==> src/rtl/fsab_req_arbiter.sv <==
// fsab_req_arbiter
// Two-master arbiter for the FSAB request channel. It grants whole packets
// round-robin: a multi-beat write keeps ownership until its last beat. It also
// owns the downstream packet credit counter, so each master sees only a
// valid/ready handshake.
//
// Ports:
//   clk, rst                 clock; asynchronous active-high reset
//   rqa__fsabo_*             master A beat (valid + mode/did/subdid/addr/len/data/mask)
//   rqa__ready               master A beat accepted this cycle (combinational)
//   rqb__fsabo_*, rqb__ready same for master B
//   arb__fsabo_*             registered downstream beat; valid pulses once per beat
//   arb__fsabo_credit        downstream returns one packet credit (pulse)
//   arb__credit_err          sticky: a credit arrived while the counter was already full
module fsab_req_arbiter #(
  parameter int CREDITS   = 4,
  parameter int MODE_W    = 1,
  parameter int DID_W     = 4,
  parameter int SUBDID_W  = 4,
  parameter int ADDR_W    = 31,
  parameter int LEN_W     = 3,
  parameter int DATA_W    = 64,
  parameter int MASK_W    = 8,
  parameter logic [MODE_W-1:0] FSAB_WRITE = MODE_W'(1)
) (
  input  logic                clk,
  input  logic                rst,

  input  logic                rqa__fsabo_valid,
  input  logic [MODE_W-1:0]   rqa__fsabo_mode,
  input  logic [DID_W-1:0]    rqa__fsabo_did,
  input  logic [SUBDID_W-1:0] rqa__fsabo_subdid,
  input  logic [ADDR_W-1:0]   rqa__fsabo_addr,
  input  logic [LEN_W-1:0]    rqa__fsabo_len,
  input  logic [DATA_W-1:0]   rqa__fsabo_data,
  input  logic [MASK_W-1:0]   rqa__fsabo_mask,
  output logic                rqa__ready,

  input  logic                rqb__fsabo_valid,
  input  logic [MODE_W-1:0]   rqb__fsabo_mode,
  input  logic [DID_W-1:0]    rqb__fsabo_did,
  input  logic [SUBDID_W-1:0] rqb__fsabo_subdid,
  input  logic [ADDR_W-1:0]   rqb__fsabo_addr,
  input  logic [LEN_W-1:0]    rqb__fsabo_len,
  input  logic [DATA_W-1:0]   rqb__fsabo_data,
  input  logic [MASK_W-1:0]   rqb__fsabo_mask,
  output logic                rqb__ready,

  output logic                arb__fsabo_valid,
  output logic [MODE_W-1:0]   arb__fsabo_mode,
  output logic [DID_W-1:0]    arb__fsabo_did,
  output logic [SUBDID_W-1:0] arb__fsabo_subdid,
  output logic [ADDR_W-1:0]   arb__fsabo_addr,
  output logic [LEN_W-1:0]    arb__fsabo_len,
  output logic [DATA_W-1:0]   arb__fsabo_data,
  output logic [MASK_W-1:0]   arb__fsabo_mask,
  input  logic                arb__fsabo_credit,
  output logic                arb__credit_err
);

  localparam logic [0:0] ST_IDLE  = 1'b0;
  localparam logic [0:0] ST_BURST = 1'b1;
  localparam logic       OWN_A    = 1'b0;
  localparam logic       OWN_B    = 1'b1;
  localparam logic [3:0] CRED_MAX = 4'(CREDITS);

  logic [0:0]       state_r;
  logic             owner_r;
  logic             last_grant_r;
  logic [LEN_W:0]   remaining_r;   // one bit wider than len so len-1 never wraps
  logic [3:0]       credits_r;
  logic             credit_err_r;

  logic             ready_a_s;
  logic             ready_b_s;
  logic             sel_b_s;
  logic             pkt_grant_s;
  logic             beat_accept_s;
  logic             multi_beat_s;

  logic [MODE_W-1:0]   sel_mode_s;
  logic [DID_W-1:0]    sel_did_s;
  logic [SUBDID_W-1:0] sel_subdid_s;
  logic [ADDR_W-1:0]   sel_addr_s;
  logic [LEN_W-1:0]    sel_len_s;
  logic [DATA_W-1:0]   sel_data_s;
  logic [MASK_W-1:0]   sel_mask_s;

  logic                out_valid_r;
  logic [MODE_W-1:0]   out_mode_r;
  logic [DID_W-1:0]    out_did_r;
  logic [SUBDID_W-1:0] out_subdid_r;
  logic [ADDR_W-1:0]   out_addr_r;
  logic [LEN_W-1:0]    out_len_r;
  logic [DATA_W-1:0]   out_data_r;
  logic [MASK_W-1:0]   out_mask_r;

  // Grant decision: packet arbitration in IDLE, owner pass-through in BURST.
  always_comb begin
    ready_a_s   = 1'b0;
    ready_b_s   = 1'b0;
    sel_b_s     = 1'b0;
    pkt_grant_s = 1'b0;
    if (rst) begin
      // ready must never be seen while reset is held, even mid-cycle
      ready_a_s = 1'b0;
      ready_b_s = 1'b0;
    end else begin
      case (state_r)
        ST_IDLE: begin
          if ((credits_r != 4'd0) && (rqa__fsabo_valid || rqb__fsabo_valid)) begin
            if (rqa__fsabo_valid && rqb__fsabo_valid) begin
              // tie goes to whichever master was not granted last
              sel_b_s = (last_grant_r == OWN_A);
            end else begin
              sel_b_s = rqb__fsabo_valid;
            end
            pkt_grant_s = 1'b1;
            ready_a_s   = ~sel_b_s;
            ready_b_s   = sel_b_s;
          end else begin
            pkt_grant_s = 1'b0;
          end
        end
        ST_BURST: begin
          sel_b_s   = owner_r;
          ready_a_s = (owner_r == OWN_A) && rqa__fsabo_valid;
          ready_b_s = (owner_r == OWN_B) && rqb__fsabo_valid;
        end
        default: begin
          pkt_grant_s = 1'b0;
        end
      endcase
    end
  end

  // Beat field mux towards the output register.
  always_comb begin
    if (sel_b_s) begin
      sel_mode_s   = rqb__fsabo_mode;
      sel_did_s    = rqb__fsabo_did;
      sel_subdid_s = rqb__fsabo_subdid;
      sel_addr_s   = rqb__fsabo_addr;
      sel_len_s    = rqb__fsabo_len;
      sel_data_s   = rqb__fsabo_data;
      sel_mask_s   = rqb__fsabo_mask;
    end else begin
      sel_mode_s   = rqa__fsabo_mode;
      sel_did_s    = rqa__fsabo_did;
      sel_subdid_s = rqa__fsabo_subdid;
      sel_addr_s   = rqa__fsabo_addr;
      sel_len_s    = rqa__fsabo_len;
      sel_data_s   = rqa__fsabo_data;
      sel_mask_s   = rqa__fsabo_mask;
    end
  end

  assign beat_accept_s = ready_a_s | ready_b_s;
  // len 0 and len 1 writes are single-beat packets like reads
  assign multi_beat_s  = (sel_mode_s == FSAB_WRITE) && (sel_len_s > LEN_W'(1));

  // Packet state: IDLE/BURST, burst owner, beats left, round-robin pointer.
  always_ff @(posedge clk or posedge rst) begin
    if (rst) begin
      state_r      <= ST_IDLE;
      owner_r      <= OWN_A;
      last_grant_r <= OWN_B;
      remaining_r  <= '0;
    end else begin
      case (state_r)
        ST_IDLE: begin
          if (pkt_grant_s) begin
            owner_r      <= sel_b_s;
            last_grant_r <= sel_b_s;
            if (multi_beat_s) begin
              state_r     <= ST_BURST;
              remaining_r <= {1'b0, sel_len_s} - (LEN_W+1)'(1);
            end
          end
        end
        ST_BURST: begin
          if (beat_accept_s) begin
            remaining_r <= remaining_r - (LEN_W+1)'(1);
            if (remaining_r == (LEN_W+1)'(1)) begin
              state_r <= ST_IDLE;
            end
          end
        end
        default: begin
          state_r <= ST_IDLE;
        end
      endcase
    end
  end

  // Downstream credit counter; a returned credit is usable the following cycle.
  always_ff @(posedge clk or posedge rst) begin
    if (rst) begin
      credits_r    <= CRED_MAX;
      credit_err_r <= 1'b0;
    end else begin
      case ({arb__fsabo_credit, pkt_grant_s})
        2'b10: begin
          if (credits_r == CRED_MAX) begin
            credit_err_r <= 1'b1;
          end else begin
            credits_r <= credits_r + 4'd1;
          end
        end
        2'b01:   credits_r <= credits_r - 4'd1;
        default: credits_r <= credits_r;
      endcase
    end
  end

  // Output register: valid pulses per accepted beat, fields hold otherwise.
  always_ff @(posedge clk or posedge rst) begin
    if (rst) begin
      out_valid_r  <= 1'b0;
      out_mode_r   <= '0;
      out_did_r    <= '0;
      out_subdid_r <= '0;
      out_addr_r   <= '0;
      out_len_r    <= '0;
      out_data_r   <= '0;
      out_mask_r   <= '0;
    end else begin
      out_valid_r <= beat_accept_s;
      if (beat_accept_s) begin
        out_mode_r   <= sel_mode_s;
        out_did_r    <= sel_did_s;
        out_subdid_r <= sel_subdid_s;
        out_addr_r   <= sel_addr_s;
        out_len_r    <= sel_len_s;
        out_data_r   <= sel_data_s;
        out_mask_r   <= sel_mask_s;
      end
    end
  end

  assign rqa__ready        = ready_a_s;
  assign rqb__ready        = ready_b_s;
  assign arb__fsabo_valid  = out_valid_r;
  assign arb__fsabo_mode   = out_mode_r;
  assign arb__fsabo_did    = out_did_r;
  assign arb__fsabo_subdid = out_subdid_r;
  assign arb__fsabo_addr   = out_addr_r;
  assign arb__fsabo_len    = out_len_r;
  assign arb__fsabo_data   = out_data_r;
  assign arb__fsabo_mask   = out_mask_r;
  assign arb__credit_err   = credit_err_r;

endmodule

==> config.mk <==
export PLATFORM = asap7
export DESIGN_NAME = fsab_req_arbiter
export DESIGN_NICKNAME = d
export VERILOG_FILES = /design/src/rtl/fsab_req_arbiter.sv
export SDC_FILE = /design/constraint.sdc
export NUM_CORES = 1
export LEC_CHECK = 0
export BUFFER_PORTS_ARGS = -buffer_cell BUFx2_ASAP7_75t_R
export CORE_ASPECT_RATIO = 0.7
export CORE_UTILIZATION = 45
export CORNER = TC
export DETAILED_ROUTE_END_ITERATION = 6
export PLACE_DENSITY = 0.83
export SETUP_SLACK_MARGIN = 40.0
export SLEW_MARGIN = 30
export SYNTH_ARGS = -nofsm -noshare
export SYNTH_HDL_FRONTEND = slang
export SYNTH_SLANG_ARGS = --single-unit
==> constraint.sdc <==
# times in ps, capacitances in fF
create_clock -name clk -period 770 [get_ports clk]
set_clock_uncertainty 15 [all_clocks]
set_input_delay 115.5 -clock clk [delete_from_list [all_inputs] [get_ports clk]]
set_output_delay 115.5 -clock clk [all_outputs]
set_load 5 [all_outputs]
==> impl_metrics.tcl <==
set metrics [dict create \
    wl_m2_um 936 \
    num_vias 9180 \
    startpoint_type "register" \
    post-route-cell-area_um2 145 \
    rsz0062_at_grt "false" \
    p_sw_share_pct 45.2 \
    synthTopCellsByArea "DFFASRHQNx1 (45%), OA211x2 (13%), AOI21x1 (12%)" \
    synthFlopType "DFFASRHQNx1" \
    core_area_um2 235 \
    cts_tree "built" \
    die_w_um 20.6 \
    worst_slack_ps 172 \
    synth_cell_type_count 30 \
    dpl_worst_slack_ps 220 \
    root_buffer "BUFx4" \
    yosysSeqAreaShare_pct 44.5 \
    ys_ff_latch 128 \
    fmax_mhz 1670 \
    vdd_ir_drop_max_mv 2.67 \
    clk_path_buf_depth 2 \
    place_area_um2 140 \
    final_util_pct 61.7 \
    wl_m3_um 1210 \
    area_growth_pct 33.0 \
    setup_viol 0 \
    grt_pass1_wl_um 4320 \
    drtIter0Drc 203 \
    p_leak_nw 101 \
    critPathCaptureType "register" \
    wire_per_inst_um 1.97 \
    syn_inst 851 \
    start_util_pct 46.4 \
    path_class "reg2reg" \
    hold_buffers 0 \
    fin_crit_sh_pct 77.6 \
    numClockSinks 128 \
    combPwrFrac_pct 52.4 \
    drive_gt1_share_pct 40.6 \
    clk-insertion-delay-late_ps 83 \
    cts_inserted_buffers 17 \
    grt_usage_pct 10.8 \
    crit_fanout 85 \
    hold_ws_ps 42.0 \
    portBuffers 353 \
    min_path_type "reg2reg" \
    cp_slowest_cell "DFFASRHQNx1" \
    rows 47 \
    fp.dieArea_um2 309 \
    ys_warn_count 1 \
    status "completed" \
    ant_nets 0 \
    p_clk_share_pct 15.1 \
    crit_required_ps 813 \
    htree_levels 4 \
    layout.cells.non_filler 1413 \
    grt_pass1_vias 8505 \
    power.switching_mw 0.609 \
    routed_wl_um 2780 \
    relSlewSlack_pct 33.2 \
    p_seq_share_pct 32.5 \
    cts_resized 0 \
    via_per_inst 6.50 \
    dpl.hpwl_um 2160 \
    clk_pin_slew_worst_paths_ps 14 \
    routed-wl-m4_um 456 \
    hold_viol 0 \
    period_minus_slack_ps 598 \
    avgSynthCellArea_um2 0.128 \
    maxCapViolCount 0 \
    grt_max_degree 86 \
    routabilityCongestion 0.561 \
    netlist.area_leader.share_pct 44.5 \
    path_cells "INVx3 > OR4x1 > OA211x2 > INVx3 > BUFx6f > OA211x2 > AOI21x1" \
    netlist_top_cells_count "INVx1 (244), DFFASRHQNx1 (128), NAND2x1 (120)" \
    io_pins 354 \
    syn_area_um2 109 \
    synth.most_common_cell "INVx1" \
    powerDensity_mw_per_mm2 9310 \
    async_reset_ff_share_pct 100 \
    arrival_ps 640 \
    finalPower_mw 1.35 \
    synth_largest_area_cell "DFFASRHQNx1" \
    drcViolationCount 0 \
    place_inst 1382 \
    power.internal_mw 0.740 \
    diodes 0 \
    finalMaxSlewViolations 0 \
    slowest_delay_ps 98 \
    postCtsSetupBuffers 0 \
    die_h_um 15.0 \
    nets 1543 \
    fin_setup_tns_ps 0 \
    drt_first_pass_iters 4 \
    tightest_slew_ps 214 \
    overflow 0 \
]
## cell families after synthesis
group	share of synthesized area (%)
adders and majority gates	0.187
and+or+nand+nor	12.8
DFF	44.5
AOI/OAI and AO/OA	27.2
other	0.0401
xor gates and xnor gates	0.896
buffers and inverters	14.4
## layer usage
| metal | vias to the layer above | share of wire, % | global-route usage (%) |
|---|---|---|---|
| M5 | 2 | 6.3 | 3.91 |
| M7 | - | 0 | 0 |
| M2 | 4686 | 34 | 24.8 |
| M6 | 0 | 0.18 | 0 |
| M1 | 3450 | - | - |
| M4 | 200 | 16 | 5.13 |
| M3 | 842 | 44 | 19.7 |
## critical path: cells and delay by family, from the launching register on
| family | cells | cell delay (ps) |
|---|---|---|
| AOI/OAI and AO/OA | 3 | 196 |
| buffers and inverters | 3 | 140 |
| DFF | 1 | 98 |
| and+or+nand+nor | 1 | 53 |
## worst paths after layout
path / start / end / slack (ps) / cells after the start
setup / recovery: state_r / arb__fsabo_addr[16] / 172 / 7
hold / removal: arb__fsabo_data[10] / arb__fsabo_data[10] / 42 / 1
setup reg to reg: state_r / arb__fsabo_addr[16] / 172 / 7
hold reg to reg: arb__fsabo_data[10] / arb__fsabo_data[10] / 42 / 1
max in group asynchronous: rst / arb__fsabo_data[10] / 535 / 3
min in group asynchronous: rst / owner_r / 45 / 2
## registers in the layout, summed over array words and instances, names as in the netlist, 3 cells and up
register / flops
arb__fsabo_data: 64
arb__fsabo_addr: 31
arb__fsabo_mask: 8
arb__fsabo_did: 4
arb__fsabo_subdid: 4
credits_r: 4
remaining_r: 4
arb__fsabo_len: 3
## power groups by stage
stage / clock network, mW / logic, mW / registers (mW)
6_report: 0.204 / 0.707 / 0.438
5_1_grt: 0.212 / 0.738 / 0.445
3_3_place_gp: 0 / 0.697 / 0.440
2_1_floorplan: 0 / 0.567 / 0.430
4_1_cts: 0.206 / 0.711 / 0.438
3_5_place_dp: 0 / 0.710 / 0.442
## cells in the final DEF, fill, tap and decap left out, drive strengths merged
cell type and instances:
OAI21 5, TIEHI 128, DFFASRHQN 128, AO32 2
NOR2 13, AND2 5, INV 256, XNOR2 4
OA22 1, FA 1, NAND2 120, AND4 2
NAND3 1, OR4 4, OR3 3, OA211 118
OR2 1, AOI21 116, BUF 386, AND3 6
XOR2 2, OA21 5, AND5 2, AO21 10
## layout make-up
| type | instances | area (um2) |
|---|---|---|
| clock inverter | 10 | 0.948 |
| tie | 128 | 5.60 |
| inverter | 246 | 10.8 |
| tap | 94 | 2.74 |
| fill | 1267 | 90.0 |
| timing repair buffer | 365 | 27.5 |
| clock buffer | 21 | 4.10 |
| multi-input combinational | 421 | 44.8 |
| sequential | 128 | 48.5 |
Note: power is estimated with default switching activity, not from simulation.
